[src/rtl/alu_ctrl_issue_if.sv]
// alu_ctrl_issue_if: ID-side op/operand handshake plus ALU-side head handshake for alu_ctrl_issue.
interface alu_ctrl_issue_if #(parameter int XLEN = 32);
   logic            in_valid;
   logic            in_ready;
   logic [1:0]      alu_op;
   logic [2:0]      funct3;
   logic            funct7_b5;
   logic            is_rtype;
   logic [XLEN-1:0] op_a;
   logic [XLEN-1:0] op_b;
   logic            out_valid;
   logic            out_ready;
   logic [3:0]      alu_control;
   logic [XLEN-1:0] alu_a;
   logic [XLEN-1:0] alu_b;
   modport master (output in_valid, alu_op, funct3, funct7_b5, is_rtype, op_a, op_b, out_ready,
                   input in_ready, out_valid, alu_control, alu_a, alu_b);
   modport slave  (input in_valid, alu_op, funct3, funct7_b5, is_rtype, op_a, op_b, out_ready,
                   output in_ready, out_valid, alu_control, alu_a, alu_b);
endinterface

[src/rtl/alu_ctrl_issue.sv]
// alu_ctrl_issue: decodes ALU control and issues it with operands through a 2-entry skid FIFO.
// Optional ALU_CTRL_ILLEGAL_TRAP_EN adds illegal_op / illegal_cnt.
module alu_ctrl_issue #(
   parameter int XLEN = 32
) (
   input  logic             clk,
   input  logic             reset,
   input  logic             flush,
   alu_ctrl_issue_if.slave  bus
`ifdef ALU_CTRL_ILLEGAL_TRAP_EN
   ,
   output logic             illegal_op,
   output logic [7:0]       illegal_cnt
`endif
);
   logic [1:0]      occ_q, occ_d;
   logic            in_ready_q;
   logic [3:0]      ctl_d, hc_q, sc_q;
   logic [XLEN-1:0] ha_q, hb_q, sa_q, sb_q;
   logic            acc, pop, load_new, load_skid, skid_wr;

   always_comb begin
      ctl_d = bus.alu_op == 2'b00 ? 4'b0010 :
              bus.alu_op == 2'b01 ? 4'b0110 :
              bus.alu_op == 2'b11 ? 4'b1111 :
              bus.funct3 == 3'b000 ? ((bus.is_rtype & bus.funct7_b5) ? 4'b0110 : 4'b0010) :
              bus.funct3 == 3'b111 ? 4'b0000 :
              bus.funct3 == 3'b110 ? 4'b0001 : 4'b1111;
      // flush kills both the incoming beat and the pop
      acc       = bus.in_valid & in_ready_q & ~flush;
      pop       = (occ_q != 2'd0) & bus.out_ready & ~flush;
      load_new  = acc & ((occ_q == 2'd0) | pop);
      load_skid = pop & (occ_q == 2'd2);
      skid_wr   = acc & (occ_q == 2'd1) & ~pop;
      occ_d     = flush ? 2'd0 : occ_q + {1'b0, acc} - {1'b0, pop};
   end

   always_ff @(posedge clk) begin
      if (reset) begin
         occ_q      <= 2'd0;
         in_ready_q <= 1'b1;
         hc_q       <= 4'b0000;
         ha_q       <= '0;
         hb_q       <= '0;
      end else begin
         occ_q      <= occ_d;
         in_ready_q <= occ_d != 2'd2;
         if (load_new) begin
            hc_q <= ctl_d;
            ha_q <= bus.op_a;
            hb_q <= bus.op_b;
         end else if (load_skid) begin
            hc_q <= sc_q;
            ha_q <= sa_q;
            hb_q <= sb_q;
         end
      end
   end

   always_ff @(posedge clk) begin
      if (skid_wr && !reset) begin
         sc_q <= ctl_d;
         sa_q <= bus.op_a;
         sb_q <= bus.op_b;
      end
   end

   assign bus.in_ready    = in_ready_q;
   assign bus.out_valid   = occ_q != 2'd0;
   assign bus.alu_control = hc_q;
   assign bus.alu_a       = ha_q;
   assign bus.alu_b       = hb_q;

`ifdef ALU_CTRL_ILLEGAL_TRAP_EN
   logic [7:0] cnt_q;

   always_ff @(posedge clk) begin
      if (reset) cnt_q <= 8'd0;
      else if (pop && hc_q == 4'b1111 && cnt_q != 8'hFF) cnt_q <= cnt_q + 8'd1;
   end

   assign illegal_op  = (occ_q != 2'd0) & (hc_q == 4'b1111);
   assign illegal_cnt = cnt_q;
`endif
endmodule

[src/flat_wrapper.sv]
// flat-port wrapper written by rule: the top's interface ports become plain ports
module alu_ctrl_issue_flat 
#(
   parameter int XLEN = 32
)
  (clk, reset, flush, bus_in_valid, bus_alu_op, bus_funct3, bus_funct7_b5, bus_is_rtype, bus_op_a, bus_op_b, bus_out_ready, bus_in_ready, bus_out_valid, bus_alu_control, bus_alu_a, bus_alu_b);
  alu_ctrl_issue_if #(.XLEN(XLEN)) bus_i ();
  input  logic clk;
  input  logic reset;
  input  logic flush;
  input wire logic [$bits(bus_i.in_valid)-1:0] bus_in_valid;
  input wire logic [$bits(bus_i.alu_op)-1:0] bus_alu_op;
  input wire logic [$bits(bus_i.funct3)-1:0] bus_funct3;
  input wire logic [$bits(bus_i.funct7_b5)-1:0] bus_funct7_b5;
  input wire logic [$bits(bus_i.is_rtype)-1:0] bus_is_rtype;
  input wire logic [$bits(bus_i.op_a)-1:0] bus_op_a;
  input wire logic [$bits(bus_i.op_b)-1:0] bus_op_b;
  input wire logic [$bits(bus_i.out_ready)-1:0] bus_out_ready;
  output wire logic [$bits(bus_i.in_ready)-1:0] bus_in_ready;
  output wire logic [$bits(bus_i.out_valid)-1:0] bus_out_valid;
  output wire logic [$bits(bus_i.alu_control)-1:0] bus_alu_control;
  output wire logic [$bits(bus_i.alu_a)-1:0] bus_alu_a;
  output wire logic [$bits(bus_i.alu_b)-1:0] bus_alu_b;
  assign bus_i.in_valid = bus_in_valid;
  assign bus_i.alu_op = bus_alu_op;
  assign bus_i.funct3 = bus_funct3;
  assign bus_i.funct7_b5 = bus_funct7_b5;
  assign bus_i.is_rtype = bus_is_rtype;
  assign bus_i.op_a = bus_op_a;
  assign bus_i.op_b = bus_op_b;
  assign bus_i.out_ready = bus_out_ready;
  assign bus_in_ready = bus_i.in_ready;
  assign bus_out_valid = bus_i.out_valid;
  assign bus_alu_control = bus_i.alu_control;
  assign bus_alu_a = bus_i.alu_a;
  assign bus_alu_b = bus_i.alu_b;
  alu_ctrl_issue #(.XLEN(XLEN)) u_core (.clk(clk), .reset(reset), .flush(flush), .bus(bus_i));
endmodule
[config.mk]
export PLATFORM = asap7
export DESIGN_NAME = alu_ctrl_issue_flat
export DESIGN_NICKNAME = d
export VERILOG_FILES = /design/src/rtl/alu_ctrl_issue_if.sv /design/src/rtl/alu_ctrl_issue.sv /design/src/flat_wrapper.sv
export SDC_FILE = /design/constraint.sdc
export NUM_CORES = 1
export LEC_CHECK = 0
export ABC_AREA = 1
export BUFFER_PORTS_ARGS = -buffer_cell BUFx2_ASAP7_75t_R
export CAP_MARGIN = 20
export CORE_MARGIN = 1.5
export CORE_UTILIZATION = 53
export CORNER = BC
export CTS_BUF_LIST = BUFx2_ASAP7_75t_R BUFx4_ASAP7_75t_R BUFx8_ASAP7_75t_R
export DETAILED_ROUTE_END_ITERATION = 8
export MAX_ROUTING_LAYER = M5
export PLACE_DENSITY = 0.88
export SLEW_MARGIN = 10
export SYNTH_ARGS = -nofsm -noshare
export SYNTH_HDL_FRONTEND = slang
export SYNTH_SLANG_ARGS = --single-unit
[constraint.sdc]
# times in ps, capacitances in fF
create_clock -name clk -period 160 [get_ports clk]
set_input_delay 8 -clock clk [delete_from_list [all_inputs] [get_ports clk]]
set_output_delay 8 -clock clk [all_outputs]
set_load 5 [all_outputs]
==> results of run 1 <==
[registers in the layout, summed over array words and instances (netlist names)]
register                count
u_core.sa_q                32
u_core.sb_q                32
u_core.sc_q                 4
u_core.bus.in_ready         1
u_core.occ_q                2
u_core.bus.alu_control      4
u_core.bus.alu_a           32
u_core.bus.alu_b           32
[layout make-up]
type,instances,share of cell area [%]
Inverter,208,5.76
Clock inverter,8,0.325
Clock buffer,24,2.24
Sequential cell,139,25.1
Multi-Input combinational cell,517,39.4
Timing Repair Buffer,466,25.2
Timing Repair inverter,1,0.0633
Tap cell,106,1.92
[tightest hold or removal path: stages]
cell and delay (ps):
BUFx2 10, BUFx2 12, BUFx2 12, INVx1 8, BUFx2 15, OAI21x1 6
[logic make-up after synthesis]
group	count (synthesis)	share of synthesized area, %
flops	139	36.0
simple gates	302	28.2
buf+inv	265	13.8
compound gates	212	21.9
[report_power, final]
group | internal, mW | leakage (nW) | total, mW | switching (mW)
Combinational | 0.445 | 82.2 | 0.991 | 0.546
Clock | 0.582 | 3.36 | 1.09 | 0.505
Sequential | 1.51 | 22.7 | 1.59 | 0.0844
Total | 2.53 | 108 | 3.67 | 1.14
[layer usage]
| layer | vias to the layer above | GRT usage (%) | wire [um] |
|---|---|---|---|
| M7 | - | - | 0 |
| M6 | 0 | - | 0 |
| M5 | 0 | 3.16 | 111 |
| M4 | 106 | 2.16 | 189 |
| M3 | 439 | 23.1 | 1460 |
| M2 | 4661 | 21.6 | 918 |
| M1 | 3650 | - | - |
[path summary, 6_finish.rpt]
check                                                from                        end  slack [ps]
worst max-delay path                      u_core.occ_q[0]       u_core.bus.alu_b[14]         -26
worst min-delay path                         bus_op_b[28]            u_core.sb_q[28]           3
worst max register to register            u_core.occ_q[0]       u_core.bus.alu_b[14]         -26
worst min register to register  u_core.bus.alu_control[1]  u_core.bus.alu_control[1]          48
[timing repair]
| action | 4_1_cts | 5_1_grt |
|---|---|---|
| gates cloned | 12 | 4 |
| pin swaps | 5 | 26 |
| gates resized for setup | 64 | 87 |
| hold buffers | 222 | 5 |
| hold endpoints to repair | 138 | 13 |
| setup buffers | 10 | 7 |
| endpoints found under the setup margin | 137 | 140 |
[layout by cell type, fill, tap and decap left out, drive strengths merged]
master / count
NOR2: 81
INV: 217
NAND2: 145
NOR3: 66
OA21: 1
OR2: 1
NAND3: 2
AND3: 2
BUF: 490
OR3: 2
OAI21: 134
AO21: 1
AND2: 6
AOI21: 76
DFFHQN: 139
==> run metrics, run 1 <==
status complete, but fails checks; violated checks negative setup slack; Die H around 18 um; largest net degree at the start of global routing 31; register area between 40 and 50 um2; RSZ-0062 raised after global routing true; Worst Path Buf+Inv 3; worst hold path class in -> reg; final hold vios 0; die area between 300 and 400 um2; # IOs around 150; DRT iter0 DRCs 85; clock skew between 3 and 4 ps; post-synth top area share a little over a third; count of antenna-violating nets left after detailed routing 0; diode count 0; H-tree levels 4; worst path cell trace AOI21x1 > BUFx6f > NOR2x2 > BUFx6f > BUFx12f > NOR2x1 > OAI21x1 > AOI21x1; ys async rst share 0%; Synth Register Bits between 100 and 150; delay-heaviest family, CP buffers and inverters; Cell Area, Placed about 130 um2; IO buf count approximately 150; Crit. End Element flop; Power Dens Cells about 23000 mW/mm2; sequential share of the synthesized area between 30 and 40%; Max clock buf depth 2; CTS tree done; first-pass GRT wire length between 4000 and 5000 um; synth cell count leaders 204 x INVx1, 141 x NAND2x1, 139 x DFFHQNx1, 134 x OAI21x1, 77 x NOR2x1; Wirelength per Cell 1.83 um; GR Util All Layers 13.5%; via count approximately 8900; Post-Syn Nets about 990; Crit path arrival time roughly 230 ps; VDD IR max about 0.0096 V; CTS Buf Count 17; Post-Synthesis Cells roughly 920; fin crit share 116%; CTS clk-pin slew, worst paths 13 ps; multi-input logic area around 64 um2; later-pin clock latency in the skew report a little under 60 ps; CTS root buf BUFx4; Main synth FF type DFFHQNx1; final core occ between 70 and 80%; mapped cell area approximately 110 um2; Worst Path Required around 200 ps; setup tns final -2618 ps; layout cell share with drive strength beyond 1 between 40% and 50%; Worst Setup Path Type reg -> reg; drt first pass iters 4; CP max FO 9; hold depth 6; vias per cell between 6 and 7; Placer Congestion ~0.56; Leakage Power roughly 110 nW; pre-CTS setup slack -22.8 ps; Filler Cell Count ~800; worst setup margin -26.1 ps; YS warnings 1; most frequent cell after synthesis INVx1; Core ar. approximately 210 um2; number of global-route vias before repair between 8000 and 9000; Nets 1426; R2R depth 8; crit start category flop; clock period minus worst slack between 150 and 200 ps; Clock Sinks around 140; starting density of the core 54.2%; post-synth cell types 24; post-synth top area cell DFFHQNx1; maxcap violations 0; Max-slew headroom 70.5%; post-route insts no fill around 1500; fin. max-slew vios 0; worst-margin pin slew around 94 ps; final setup vio count ~140; Max stage delay on crit path a little over 50 ps; largest cells by area after synthesis DFFHQNx1 36%, OAI21x1 14%, NAND2x1 11%, NOR3x1 9.4%, INVx1 7.9%; GRT overflow 0; hold_ws around 2.9 ps; Avg Cell Area, Syn around 0.12 um2; Post-route DRC 0; Final Total Pwr roughly 3.7 mW; Crit-path slowest cell DFFHQNx2; Layout area overhead 43.3%; fmax 5.37 GHz; DP Wirelength roughly 1600 um; critical path depth in cells 8; Post-Route WL about 2700 um; die width between 15 and 20 um; number of core rows 53; placed insts 1181; Final Instance Area roughly 160 um2
Power figures use the tool's default switching activity.
==> run 2, diff against run 1 <==
- ABC_AREA: 1 -> default
- CORE_UTILIZATION: 53 -> 52
==> run 2 against run 1 <==
  * The run still ends with negative setup slack unresolved
  * Critical path depth is 2 lower
  * Die area is 11% lower
  * Worst hold slack worse by 0.76 ps
  * Clock power fell by 7%
  * Power fell by 14%
  * Combinational power down 36%
  * Wire length is 7.0% lower
  * Critical path type unchanged
  * Critical endpoint is now u_core.sb_q[30]
  * Largest power group unchanged
  * Highest routed layer unchanged
==> run metrics, run 2 <==
CP max FO 28 (was 9); status complete, but fails checks (unchanged); GRT overflow 0 (unchanged); Synth Register Bits 139 (unchanged); R2R depth 6 (was 8); post-synth top area share 42.5% (was 36.0%); RSZ-0062 raised after global routing true (unchanged); post-synthesis adder-cell area fraction 0% (unchanged); violated checks negative setup slack (unchanged); Die H 16.5 um (was 17.6 um); worst-margin pin slew 189 ps (was 94.5 ps); commonest non-fill, non-tap cells in the layout 360 x BUFx2, 139 x DFFHQNx1, 78 x INVx1 (was 376 x BUFx2, 203 x INVx1, 137 x DFFHQNx1); post-synth cell types 31 (was 24); Max-slew headroom 40.9% (was 70.5%); Power Dens Cells 23500 mW/mm2 (was 22800 mW/mm2); vias per cell 6.90 (was 6.03); Clock Sinks 139 (unchanged); DRT iter0 DRCs 115 (was 85); YS warnings 1 (unchanged); Main synth FF type DFFHQNx1 (unchanged); count of antenna-violating nets left after detailed routing 0 (unchanged); Nets 1135 (was 1426); fmax 5.45 GHz (was 5.37 GHz); later-pin clock latency in the skew report 58 ps (about the same); CTS Buf Count 17 (unchanged); crit start category flop (unchanged); most frequent cell after synthesis DFFHQNx1 (was INVx1); ys async rst share 0% (unchanged); Core ar. 179 um2 (was 208 um2); number of core rows 49 (was 53); synth cell count leaders 139 x DFFHQNx1, 79 x INVx1, 74 x OA21x2, 66 x AO21x1, 66 x NAND2x1 (was 204 x INVx1, 141 x NAND2x1, 139 x DFFHQNx1, 134 x OAI21x1, 77 x NOR2x1); Worst Setup Path Type reg -> reg (unchanged); Post-Syn Nets 742 (was 994); starting density of the core 53.4% (was 54.2%); maxcap violations 0 (unchanged); GR Util All Layers 13.7% (was 13.5%); first-pass GRT wire length 3840 um (was 4200 um); Max clock buf depth 2 (unchanged); largest net degree at the start of global routing 66 (was 31); DP Wirelength 1460 um (was 1620 um); Crit. End Element flop (unchanged); worst hold path class in -> reg (unchanged); post-synth top area cell DFFHQNx1 (unchanged); Layout area overhead 40.5% (was 43.3%); Avg Cell Area, Syn 0.143 um2 (was 0.123 um2); VDD IR max 0.00945 V (was 0.00956 V); largest family of logic cells by synthesized area compound AO/OA/AOI/OAI gates (was simple AND/OR/NAND/NOR gates); CTS clk-pin slew, worst paths 15 ps (was 13 ps); Compound-Gate Fraction of Synth Area 37.4% (was 21.9%); die area 273 um2 (was 309 um2); CTS tree done (unchanged); Wirelength per Cell 2.14 um (was 1.83 um); Final Total Pwr 3.15 mW (was 3.67 mW); final setup vio count 137 (was 139); Placer Congestion 0.605 (was 0.562); number of global-route vias before repair 7786 (was 8966); hold depth 5 (was 6); Leakage Power 87.9 nW (was 108 nW); fin crit share 115% (was 116%); xor and xnor area share after synthesis 0.168% (was 0%); worst setup margin -23.5 ps (was -26.1 ps); Post-Route WL 2490 um (was 2680 um); clock period minus worst slack 183 ps (was 186 ps); H-tree levels 4 (unchanged); mapped cell area 95.3 um2 (was 113 um2); layout cell share with drive strength beyond 1 52.4% (was 46.3%); clock skew 3.87 ps (was 3.61 ps); diode count 0 (unchanged); fin. max-slew vios 0 (unchanged); Post-Synthesis Cells 666 (was 918); die width 16.5 um (was 17.6 um); # IOs 146 (unchanged); sequential share of the synthesized area 42.5% (was 36.0%); setup tns final -2271 ps (was -2618 ps); Post-route DRC 0 (unchanged); largest cells by area after synthesis DFFHQNx1 43%, AOI221x1 13%, OA21x2 7.9%, OAI21x1 7.8%, AO21x1 6.1% (was DFFHQNx1 36%, OAI21x1 14%, NAND2x1 11%, NOR3x1 9.4%, INVx1 7.9%); Crit path arrival time 236 ps (was 230 ps); IO buf count 145 (unchanged); CTS root buf BUFx4 (unchanged); fraction of the mapped netlist area in simple logic gates 9.84% (was 28.2%); most common cell after layout, fill and taps aside BUFx2 (unchanged); final hold vios 0 (unchanged); drt first pass iters 4 (unchanged); via count 8048 (was 8856); Worst Path Required 213 ps (was 204 ps)
-- run 2: cell types whose count changed after synthesis, moves of 7 or more --
cell      previous run  this run
NAND2x1            141        66
AOI221x1             0        62
NOR3x1              66         1
BUFx3                4        11
OA21x2               1        74
NOR2x1              77         6
INVx1              204        79
AOI21x1             76         6
AO21x1               1        66
OAI21x1            134        64
-- run 2: final timing paths --
kind                                       endpoint  slack [ps]                start
worst max-delay path                u_core.sb_q[30]         -23      u_core.occ_q[1]
worst min-delay path                u_core.sa_q[11]           2         bus_op_a[11]
worst max register to register      u_core.sb_q[30]         -23      u_core.occ_q[1]
worst min register to register  u_core.bus.alu_b[5]          43  u_core.bus.alu_b[5]
-- run 2: worst max-delay path, stage by stage (launching register included) --
cell and delay, ps:
DFFHQNx1 42, BUFx3 18, INVx3 6, OR3x2 36, BUFx12f 21, OR3x1 28, OA21x2 14
-- run 2: cell type report --
type	instances	area [um2]
Clock buffer	20	3.12
Tap cell	98	2.86
Timing Repair Buffer	433	37.2
Sequential cell	139	40.5
Multi-Input combinational cell	388	46.0
Inverter	80	3.54
Fill cell	709	44.7
Clock inverter	9	0.627
-- run 2: what timing repair did --
item | in CTS | in global routing
gates resized for setup | 38 | 25
hold endpoints to repair | 137 | 33
cloned | 5 | 6
setup buffers | 6 | 5
pin swaps | 30 | 13
endpoints found under the setup margin | 138 | 139
hold buffers | 191 | 23
-- run 2: layer usage --
layer / track usage (%) / wire length (um) / vias to the layer above
M7: - / 0 / -
M6: - / 0 / 0
M5: 3.29 / 93 / 0
M4: 3.73 / 238 / 110
M3: 22.0 / 1290 / 539
M2: 22.2 / 870 / 4288
M1: - / - / 3111
-- run 2: logic make-up after synthesis --
logic type / count (synthesis)
AO/OA/AOI/OAI: 282
buffers and inverters: 141
flip-flops: 139
AND/OR/NAND/NOR: 103
XOR/XNOR: 1
-- run 2: per-stage QoR --
step                area (um2)  worst slack, ps  instances  util (%)  hold slack [ps]
floorplan                 96.0            -13.7        666         -             12.4
global placement           110            -10.5        905      61.4             26.8
global route               134            -25.1       1167      75.0          0.00409
finish                     134            -23.5       1167      75.0             2.10
CTS                        130            -14.9       1135      72.9            -20.8
detailed placement         110            -14.2        905      61.4             26.9
-- run 2: power breakdown --
part | internal [mW] | switching (mW) | total (mW)
registers | 1.43 | 0.0642 | 1.50
clock network | 0.516 | 0.497 | 1.01
logic | 0.322 | 0.317 | 0.638
